$ cat src/rtl/seq_vector_detector.sv
// Sequence detector for a run-time programmable pattern of DEPTH WIDTH-bit symbols.
// Emits a registered match pulse (g), a match-parity toggle (f) and a saturating match count.
module seq_vector_detector #(
    parameter int WIDTH   = 3,
    parameter int DEPTH   = 4,
    parameter int OVERLAP = 1,
    parameter int CNT_W   = 8
) (
    input  logic                   clk,
    input  logic                   rst,
    input  logic                   en,
    input  logic [WIDTH-1:0]       x,
    input  logic                   load,
    input  logic [WIDTH*DEPTH-1:0] pat_in,
    output logic                   g,
    output logic                   f,
    output logic [CNT_W-1:0]       match_cnt
);
    localparam int PW = WIDTH * DEPTH;
    localparam int FW = $clog2(DEPTH + 1);
    localparam logic [FW-1:0] FULL = FW'(DEPTH);

    logic [PW-1:0]    pat_reg;
    logic [PW-1:0]    hist_reg;
    logic [PW-1:0]    hist_next;
    logic [FW-1:0]    fill_reg;
    logic [FW-1:0]    fill_next;
    logic             g_reg;
    logic             f_reg;
    logic [CNT_W-1:0] cnt_reg;
    logic [DEPTH-1:0] sym_eq;
    logic             match;

    // Newest symbol enters the LSB slice so the window lines up with the pattern's last slice.
    assign hist_next = {hist_reg[PW-WIDTH-1:0], x};
    assign fill_next = (fill_reg == FULL) ? FULL : fill_reg + 1'b1;

    generate
        for (genvar gi = 0; gi < DEPTH; gi++) begin : g_sym_cmp
            assign sym_eq[gi] = (hist_next[gi*WIDTH +: WIDTH] == pat_reg[gi*WIDTH +: WIDTH]);
        end
    endgenerate

    assign match = (fill_next == FULL) && (&sym_eq);

    always_ff @(posedge clk) begin
        if (rst) begin
            pat_reg  <= '0;
            hist_reg <= '0;
            fill_reg <= '0;
            g_reg    <= 1'b0;
            f_reg    <= 1'b0;
            cnt_reg  <= '0;
        end else if (load) begin
            pat_reg  <= pat_in;
            hist_reg <= '0;
            fill_reg <= '0;
            g_reg    <= 1'b0;
        end else if (en) begin
            g_reg <= match;
            if (match) begin
                f_reg <= ~f_reg;
                if (!(&cnt_reg)) begin
                    cnt_reg <= cnt_reg + 1'b1;
                end
                // Overlapping mode keeps the window so the next symbol can complete another match.
                if (OVERLAP != 0) begin
                    hist_reg <= hist_next;
                    fill_reg <= FULL;
                end else begin
                    hist_reg <= '0;
                    fill_reg <= '0;
                end
            end else begin
                hist_reg <= hist_next;
                fill_reg <= fill_next;
            end
        end else begin
            g_reg <= 1'b0;
        end
    end

    assign g         = g_reg;
    assign f         = f_reg;
    assign match_cnt = cnt_reg;
endmodule

$ cat config.mk
export PLATFORM = asap7
export DESIGN_NAME = seq_vector_detector
export DESIGN_NICKNAME = d
export VERILOG_FILES = /design/src/rtl/seq_vector_detector.sv
export SDC_FILE = /design/constraint.sdc
export NUM_CORES = 1
export LEC_CHECK = 0
export ABC_AREA = 0
export BUFFER_PORTS_ARGS = -buffer_cell BUFx4_ASAP7_75t_R
export CORE_MARGIN = 2
export CORE_UTILIZATION = 56
export CORNER = TC
export CTS_CLUSTER_SIZE = 28
export DETAILED_ROUTE_END_ITERATION = 10
export PLACE_DENSITY = 0.91
export SYNTH_ARGS = -nofsm -noshare
export SYNTH_HDL_FRONTEND = slang
export SYNTH_SLANG_ARGS = --single-unit
$ cat constraint.sdc
# times in ps, capacitances in fF
create_clock -name clk -period 355 [get_ports clk]
set_clock_uncertainty 5 [all_clocks]
set_input_delay 106.5 -clock clk [delete_from_list [all_inputs] [get_ports clk]]
set_output_delay 106.5 -clock clk [all_outputs]
set_load 2 [all_outputs]
Yosys cells after proc, flatten, opt, wreduce, memory -nomap -nowiden

Index checks and enable logic that the tools add are counted.

Bits in registers: 34
Bits of input ports: 19
Output and inout port bits: 10
Word-level logic and storage cells: 27

$add $sub $neg: 2
Equal/unequal tests: 6
Muxes and demuxes: 2
Bitwise logic cells: 4
Reduce and logical (&&, ||, !) cells: 7

Operators by type and width:

| cell                                                           | number |
|---|---|
| 3-bit equality test                                            | 4 |
| 8-bit by 1-bit adder with 8-bit output (second input constant) | 1 |
| 4-bit AND reduction                                            | 2 |
| 8-bit AND reduction                                            | 1 |
| 3-bit equality test (second input constant)                    | 2 |
| 3-bit 2-to-1 mux                                               | 2 |
| 1-bit NOT                                                      | 4 |
| 3-bit by 1-bit adder with 3-bit output (second input constant) | 1 |
| 3-bit AND reduction                                            | 1 |
| 3-bit OR reduction                                             | 1 |
| 2-bit OR reduction                                             | 1 |
| 1-bit logical AND                                              | 1 |

Depth between registers and ports, before layout

Gate-level depths: netlist of the first run.

Depth after elaboration: 5
Gate-level depth with buffers: 8
Gate-level depth less buffers: 6

Worst setup path after synthesis of the first run

No wires, ideal clock.

Path type: input -> register
From: input port x[0]
To: register cnt_reg[7], in the netlist match_cnt[7]
Setup time: 21.1 ps
Arrival: 295.4 ps
Required time: 328.9 ps
Slack: 33.5 ps
Stages on the path: 7
Path buffers: 2
Cell sequence: XNOR2x2 OR4x1 OR4x1 BUFx6f BUFx12f OR3x1 AOI21x1

Longest elaborated chain between the ends: 4

Ends and longest elaborated chain:

| item                                 | RTL line | source |
|---|---|---|
| from (decl)                          | 12       | `input logic [WIDTH-1:0] x,` |
| 3-bit equality test                  | 40       | `assign sym_eq[gi] = (hist_next[gi*WIDTH +: WIDTH] == pat_reg[gi*WIDTH +: WIDTH]);` |
| 4-bit AND reduction                  | 44       | `assign match = (fill_next == FULL) && (&sym_eq);` |
| 1-bit logical AND                    | 44       |  |
| 4-bit AND reduction (no source line) | --       |  |
| to (signal assigned)                 | 64       | `cnt_reg <= cnt_reg + 1'b1;` |
| to (decl)                            | 30       | `logic [CNT_W-1:0] cnt_reg;` |

Every way passes these cells.
A chain may end at the register's enable or synchronous reset.

Worst setup path after layout of the first run

From: register hist_reg[3]
To: register f_reg, in the netlist f

Longest elaborated chain between the ends: 4

Ends and longest elaborated chain:

| item                                 | RTL line | source |
|---|---|---|
| from (decl)                          | 24       | `logic [PW-1:0] hist_reg;` |
| from (signal assigned)               | 68       | `hist_reg <= hist_next;` |
| from (signal assigned)               | 75       | `hist_reg <= hist_next;` |
| 3-bit equality test                  | 40       |  |
| 4-bit AND reduction                  | 44       |  |
| 1-bit logical AND                    | 44       |  |
| 3-bit AND reduction (no source line) | --       |  |
| to (signal assigned)                 | 62       | `f_reg <= ~f_reg;` |
| to (decl)                            | 29       | `logic f_reg;` |

Every way passes these cells.

==> results of run 1 <==
==> layout by cell type (no fill, tap or decap) <==
master	synthesis	layout
BUFx3	1	3
AO221x1	1	1
NOR3x1	1	1
AO222x2	1	1
INVx1	24	24
XOR2x1	1	1
INVx3	0	1
OAI22x1	1	1
OR2x2	2	2
AND3x1	4	4
DFFHQNx1	34	34
XOR2x2	2	2
AND2x2	2	2
AO21x1	2	2
XNOR2x2	5	5
BUFx4	0	28
OAI21x1	7	7
OA21x2	1	1
INVx2	2	2
BUFx2	6	6
AOI21x1	2	2
OA211x2	25	25
OR5x1	3	3
BUFx6f	1	1
NOR2x1	5	5
BUFx24	0	1
OR3x1	8	8
AO22x1	2	2
OR4x1	5	5
NAND2x1	21	21
==> cell type report <==
class                      count  area (sq um)  share of cell area
clock buffer                   7        0.8748             0.03170
clock inverter                 1       0.07290            0.002641
inverter                      26         1.166             0.04226
multi-input combinational    101         10.96              0.3973
sequential                    34         9.914              0.3592
tap                           46         1.341             0.04860
timing repair buffer          32         3.266              0.1183
==> cells in the mapped netlist, drive strengths merged <==
cell type,instances,share of area
AND2,2,0.0076
AND3,4,0.015
AO21,2,0.0076
AO22,2,0.011
AO221,1,0.0063
AO222,1,0.0076
AOI21,2,0.010
BUF,9,0.041
DFFHQN,34,0.43
INV,26,0.051
NAND2,21,0.080
NOR2,5,0.019
NOR3,1,0.0070
OA21,1,0.0044
OA211,25,0.13
OAI21,7,0.036
OAI22,1,0.0063
OR2,2,0.0076
OR3,8,0.030
OR4,5,0.022
OR5,3,0.015
XNOR2,5,0.035
XOR2,3,0.022
==> power by group <==
part | switching [mW] | leakage, nW | internal [mW]
registers | 0.00410 | 7.58 | 0.117
logic | 0.0104 | 15.9 | 0.0160
clock network | 0.0399 | 1.20 | 0.0461
total | 0.0544 | 24.7 | 0.179
==> cell families after synthesis <==
family                 Yosys count  synth area share
AND/OR/NAND/NOR                 51            0.2043
AO/OA/AOI/OAI                   42            0.2164
buffers and inverters           35           0.09137
flip-flops                      34            0.4315
XOR/XNOR                         8           0.05647
==> stage by stage <==
stage               std cells  total power [mW]  utilization  setup slack (ps)  hold slack (ps)
detailed placement        239            0.1519       0.6793             14.83            60.10
global route              247            0.2381       0.7035             26.58            60.45
global placement          239            0.1512       0.6793             15.98            58.77
finish                    247            0.2332       0.7035             31.66            59.02
CTS                       247            0.2330       0.7035             33.82            59.32
floorplan                 170            0.1440            -             33.51            56.62
==> metal layers <==
layer	vias to the layer above	part of all wire	global-route usage
M3	74	0.51	0.09697
M6	0	0	0
M2	885	0.36	0.09505
M4	21	0.068	0.02494
M1	640	-	-
M7	-	0	0
M5	0	0.061	0.02302
==> critical path, stage by stage, from the launching register on <==
cell and delay (ps):
DFFHQNx1 73, XOR2x1 34, AO221x1 32, OR5x1 45, OR4x1 42, BUFx6f 28
XNOR2x2 32, AND2x2 19
==> worst paths after layout <==
| check | to | slack (ps) | cells past startpoint |
|---|---|---|---|
| setup / recovery | f | 32 | 7 |
| hold / removal | match_cnt[7] | 59 | 1 |
| setup reg to reg | f | 32 | 7 |
| hold reg to reg | match_cnt[7] | 59 | 1 |
==> out/results.txt, run 1 <==
Status: complete, no violations
Number of CTS-inserted buffers: 5
I/O Pins: 29
#FFs+latches synth: 34
Post-Syn Area: 22.98 sq um
Via/cell ratio: 6.559
Max transition margin: 0.6922
RSZ-0062 raised after global routing: false
Max Cap Viol: 0
PostCTS Resize Cnt: 0
Die Y-Extent: 10.41 microns
Die Width: 10.41 microns
WP data arrival: 360 ps
Clk slew on worst S/H paths: 32 ps
Post-CTS Hold Buffers: 0
Min-delay src: match_cnt[7]
GRT Total Usage: 0.04905
First-pass GRT wire length: 704 microns
Clk sinks: 34
DP Area: 26.65 sq um
Antenna-violating nets left: 0
WL final: 428 microns
Vias in the first global route: 1525
Largest net degree at the start of global routing: 25
Final period util: 0.9108
Max-slew violation count: 0
Highest clock rate: 3093 MHz
Root buf cell: BUFx2
Setup bufs post-CTS: 0
Worst VDD drop: 2.791 mV
Area Growth Syn to Fin: 20.11%
Ys Warns: 1
Rows: 23
Fin. Hold Viols: 0
RR Startpoint: hist_reg[3]
Share of post-route cells with drive strength above 1: 0.3980
TNS Setup: 0 ps
Worst setup path start: hist_reg[3]
Post-route cell area: 27.60 sq um
Bufs on Longest Clock Path: 2
Syn_nets: 189
CTS tree: done
Detailed placement HPWL: 332.7 microns
Average wire per standard cell: 1.733 microns
DRT Pass-1 Iters: 2
WL M2: 152 microns
Post-Syn Area per Cell: 0.1352 sq um
Drt initial violations: 47
Worst slew pin tran: 98.49 ps
Filler cell count: 180
GR Overflow Total: 0
Hold/Removal Path Class: register to register
P_leak: 24.66 nW
Final #Nets: 219
Via Count: 1620
Drt drc: 0
Die footprint: 108.3 sq um
Max Fanout on Critical Path: 17
Req. time, crit path: 391 ps
Gpl congestion: 0.4829
M3 wire len: 219 microns
Post-Syn Instances: 170
Pwr/cell area: 8449 mW/mm^2
Post-synthesis sequential area ratio: 0.4315
M4 WL post-DR: 29 microns
Crit path kind: register to register
Element type at the critical path start: register
H-tree depth: 2
Cell variety after synth: 28
Clock latency on the worst-skew pair: 53 ps
Crit end category: register
IO Port Bufs: 28
Largest register FFs: 12
Starting density of the core: 0.5857
Antenna diode count: 0
Core ar.: 39.23 sq um
Final setup vio count: 0
Period minus WS final: 323.3 ps
No activity file was read; power rests on OpenSTA's default activity.
==> run 2, diff against run 1 <==
BUFFER_PORTS_ARGS = -buffer_cell BUFx2_ASAP7_75t_R   (was -buffer_cell BUFx4_ASAP7_75t_R)
==> out/results.txt, run 2 (synthesized netlist as in run 1, its figures left out) <==
Final setup vio count: 0 (unchanged)
Period minus WS final: 321.0 ps (was 323.3 ps)
Post-CTS Hold Buffers: 0 (unchanged)
Bufs on Longest Clock Path: 2 (unchanged)
Worst hold stages: 1 (unchanged)
Filler cell count: 177 (was 180)
Post-route cell area: 26.59 sq um (was 27.60 sq um)
RSZ-0062 raised after global routing: false (unchanged)
Number of CTS-inserted buffers: 5 (unchanged)
Worst slew pin tran: 105.2 ps (was 98.49 ps)
Max Fanout on Critical Path: 17 (unchanged)
Status: complete, no violations (unchanged)
CTS tree: done (unchanged)
R2R depth: 7 (unchanged)
Clock latency on the worst-skew pair: 52 ps (was 53 ps)
Root buf cell: BUFx2 (unchanged)
Pwr/cell area: 8131 mW/mm^2 (was 8449 mW/mm^2)
Rows: 23 (unchanged)
M3 wire len: 205 microns (was 219 microns)
Clk sinks: 34 (unchanged)
Via/cell ratio: 6.368 (was 6.559)
P_leak: 22.41 nW (was 24.66 nW)
Max Cap Viol: 0 (unchanged)
Req. time, crit path: 391 ps (about the same)
Starting density of the core: 0.5857 (unchanged)
Average wire per standard cell: 1.709 microns (was 1.733 microns)
Gpl congestion: 0.4905 (was 0.4829)
Die footprint: 108.3 sq um (unchanged)
TNS Setup: 0 ps (unchanged)
Largest net degree at the start of global routing: 25 (unchanged)
Most frequent cells in the layout: BUFx2 (34), DFFHQNx1 (34), OA211x2 (25) (was DFFHQNx1 (34), BUFx4 (28), OA211x2 (25))
GRT Total Usage: 0.04961 (was 0.04905)
DRT Pass-1 Iters: 2 (unchanged)
WP data arrival: 357 ps (was 360 ps)
Design Power: 0.2162 mW (was 0.2332 mW)
Worst hold endpoint: match_cnt[7] (unchanged)
First-pass GRT wire length: 709 microns (was 704 microns)
Largest register FFs: 12 (unchanged)
Vias in the first global route: 1517 (was 1525)
Setup bufs post-CTS: 0 (unchanged)
Highest clock rate: 3115 MHz (was 3093 MHz)
WL final: 422 microns (was 428 microns)
Core ar.: 39.23 sq um (unchanged)
GR Overflow Total: 0 (unchanged)
M4 WL post-DR: 34 microns (was 29 microns)
H-tree depth: 2 (unchanged)
Die Y-Extent: 10.41 microns (unchanged)
Final #Nets: 219 (unchanged)
IO Port Bufs: 28 (unchanged)
Antenna-violating nets left: 0 (unchanged)
Element type at the critical path start: register (unchanged)
Final period util: 0.9043 (was 0.9108)
Fin. Hold Viols: 0 (unchanged)
Die Width: 10.41 microns (unchanged)
Hold/Removal Path Class: register to register (unchanged)
Area Growth Syn to Fin: 15.74% (was 20.11%)
WL M2: 157 microns (was 152 microns)
Crit end category: register (unchanged)
RR Startpoint: hist_reg[3] (unchanged)
Reg2reg end: f (unchanged)
DP Area: 25.84 sq um (was 26.65 sq um)
Detailed placement HPWL: 330.9 microns (was 332.7 microns)
Share of post-route cells with drive strength above 1: 0.3980 (unchanged)
Worst VDD drop: 2.429 mV (was 2.791 mV)
R2r setup slk: 34 ps (was 32 ps)
Top Layer Used: M5 (unchanged)
PostCTS Resize Cnt: 0 (unchanged)
Max-slew violation count: 0 (unchanged)
Clk slew on worst S/H paths: 31 ps (was 32 ps)
I/O Pins: 29 (unchanged)
Max transition margin: 0.6714 (was 0.6922)
Drt drc: 0 (unchanged)
Drt initial violations: 74 (was 47)
Crit path kind: register to register (unchanged)
Min-delay src: match_cnt[7] (unchanged)
Antenna diode count: 0 (unchanged)
Via Count: 1573 (was 1620)
==> run 2: how the worst max path moves through the flow <==
stage           startpoint           end  slack (ps)
2_1_floorplan         x[0]  match_cnt[7]          34
3_3_place_gp          x[0]             f          21
3_5_place_dp          x[0]             f          18
4_1_cts        hist_reg[3]             f          37
5_1_grt        hist_reg[3]  match_cnt[1]          29
6_report       hist_reg[3]             f          34
==> run 2: final cells by class <==
type,count,area [sq um],share of cell area
clock buffer,8,0.7582,0.02851
inverter,26,1.166,0.04386
multi-input combinational,101,10.96,0.4123
sequential,34,9.914,0.3728
tap,46,1.341,0.05044
timing repair buffer,32,2.449,0.09211
==> run 2: where the power goes <==
group | total (mW) | internal [mW] | switching (mW)
sequential | 0.121 | 0.117 | 0.00413
combinational | 0.0245 | 0.0140 | 0.0104
clock | 0.0708 | 0.0339 | 0.0370
==> run 2: routing by layer <==
metal | vias up | GRT usage
M4 | 26 | 0.02825
M1 | 640 | -
M5 | 0 | 0.02340
M3 | 66 | 0.09137
M6 | 0 | 0
M7 | - | 0
M2 | 841 | 0.1010
==> run 2: per-stage QoR <==
stage               setup slack (ps)  std cells  utilization  hold slack, ps
floorplan                      33.51        170            -           56.62
global placement               20.55        239       0.6585           58.80
detailed placement             18.18        239       0.6585           60.09
CTS                            36.67        247       0.6778           59.71
global route                   28.94        247       0.6778           62.18
finish                         33.99        247       0.6778           60.33
==> run 2: critical path, stage by stage, from the launching register on <==
cell and delay [ps]:
DFFHQNx1 71, XOR2x1 33, AO221x1 31, OR5x1 45, OR4x1 42, BUFx6f 27
XNOR2x2 33, AND2x2 19
==> run 3, diff against run 2 <==
CORE_ASPECT_RATIO = 1.4   (was unset)
==> out/results.txt, run 3 (synthesized netlist as in run 1, its figures left out) <==
Highest clock rate: 3101 MHz (was 3115 MHz)
DRT Pass-1 Iters: 2 (unchanged)
Worst slew pin tran: 99.86 ps (was 105.2 ps)
Fin. Hold Viols: 0 (unchanged)
Final #Nets: 219 (unchanged)
Setup bufs post-CTS: 0 (unchanged)
Worst VDD drop: 2.990 mV (was 2.429 mV)
Commonest non-fill, non-tap cell in the layout: DFFHQNx1
H-tree depth: 2 (unchanged)
Final period util: 0.9085 (was 0.9043)
Share of post-route cells with drive strength above 1: 0.3980 (unchanged)
WP data arrival: 361 ps (was 357 ps)
Register area: 9.914 sq um (unchanged)
Detailed placement HPWL: 332.5 microns (was 330.9 microns)
Via/cell ratio: 6.043 (was 6.368)
I/O Pins: 29 (unchanged)
Hold/Removal Path Class: primary input to register (was register to register)
Drt initial violations: 26 (was 74)
Via Count: 1541 (was 1573)
Die Width: 9.413 microns (was 10.41 microns)
GR Overflow Total: 0 (unchanged)
Max Cap Viol: 0 (unchanged)
Element type at the critical path start: register (unchanged)
Clk sinks: 34 (unchanged)
Pwr/cell area: 7715 mW/mm^2 (was 8131 mW/mm^2)
Die footprint: 109.0 sq um (was 108.3 sq um)
P_leak: 22.18 nW (was 22.41 nW)
Most frequent cells in the layout: DFFHQNx1 (34), BUFx2 (33), OA211x2 (25) (was BUFx2 (34), DFFHQNx1 (34), OA211x2 (25))
Post-CTS Hold Buffers: 0 (unchanged)
RSZ-0062 raised after global routing: false (unchanged)
Filler cell count: 210 (was 177)
Crit path kind: register to register (unchanged)
Area of the multi-input gates: 10.96 sq um (unchanged)
Max-slew violation count: 0 (unchanged)
Vias in the first global route: 1490 (was 1517)
Average wire per standard cell: 1.620 microns (was 1.709 microns)
Largest net degree at the start of global routing: 25 (unchanged)
Gpl congestion: 0.5059 (was 0.4905)
Die Y-Extent: 11.58 microns (was 10.41 microns)
DP Area: 26.07 sq um (was 25.84 sq um)
TNS Setup: 0 ps (unchanged)
Starting density of the core: 0.5896 (was 0.5857)
CTS tree: done (unchanged)
Req. time, crit path: 393 ps (was 391 ps)
Final setup vio count: 0 (unchanged)
Rows: 27 (was 23)
Antenna-violating nets left: 0 (unchanged)
Crit end category: register (unchanged)
Core ar.: 38.97 sq um (was 39.23 sq um)
Bufs on Longest Clock Path: 2 (unchanged)
Post-route cell area: 26.68 sq um (was 26.59 sq um)
Drt drc: 0 (unchanged)
Antenna diode count: 0 (unchanged)
First-pass GRT wire length: 682 microns (was 709 microns)
Max Fanout on Critical Path: 17 (unchanged)
Clk slew on worst S/H paths: 36 ps (was 31 ps)
Period minus WS final: 322.5 ps (was 321.0 ps)
Number of CTS-inserted buffers: 5 (unchanged)
Status: complete, no violations (unchanged)
Hold_ws: 59.21 ps (was 60.33 ps)
IO Port Bufs: 28 (unchanged)
Largest register FFs: 12 (unchanged)
GRT Total Usage: 0.04819 (was 0.04961)
Max transition margin: 0.6879 (was 0.6714)
Root buf cell: BUFx2 (unchanged)
Area Growth Syn to Fin: 16.12% (was 15.74%)
WL final: 413 microns (was 422 microns)
PostCTS Resize Cnt: 0 (unchanged)
Clock latency on the worst-skew pair: 54 ps (was 52 ps)
-- run 3: cell types whose count changed in the layout (fill, tap and decap cells not counted) --
cell    change
BUFx2       -1
INVx3       +2
BUFx4f      -1
BUFx10      -1
INVx5       +1
-- run 3: layout make-up --
class                      count  share of cell area
clock inverter                 3            0.009290
inverter                      26             0.04372
multi-input combinational    101              0.4109
sequential                    34              0.3716
tap                           54             0.05902
clock buffer                   5             0.01366
timing repair buffer          32             0.09180
-- run 3: worst paths after layout --
path                 from           end  slack (ps)  cells after the start
max           hist_reg[3]             f          32                      7
max reg2reg   hist_reg[3]             f          32                      7
min                   rst  match_cnt[1]          59                      2
min reg2reg  match_cnt[7]  match_cnt[7]          60                      1
-- run 3: layer usage --
layer  share of wire  wire (microns)  GRT usage
M6                 0               0          0
M5             0.046              19    0.02170
M7                 0               0          0
M2              0.35             146    0.09049
M4             0.090              37    0.02869
M3              0.51             209    0.09477
-- run 3: critical path, cell delays in order (launching register included) --
cell and delay [ps]:
DFFHQNx1 72, XOR2x1 33, AO221x1 32, OR5x1 44, OR4x1 43, BUFx6f 28, XNOR2x2 33, AND2x2 19
-- run 3: report_power, final --
part,switching [mW],leakage (nW),total [mW],internal [mW]
sequential,0.00408,7.58,0.121,0.117
combinational,0.0103,14.0,0.0243,0.0140
clock,0.0423,0.622,0.0607,0.0185
-- run 3: stage by stage --
stage	std cells	total power [mW]	utilization	worst slack [ps]
after floorplan	170	0.1440	-	33.51
after global routing	255	0.2107	0.6846	25.28
after CTS	255	0.2059	0.6846	34.08
after global placement	247	0.1492	0.6689	19.65
after detailed placement	247	0.1500	0.6689	17.28
final	255	0.2058	0.6846	32.49
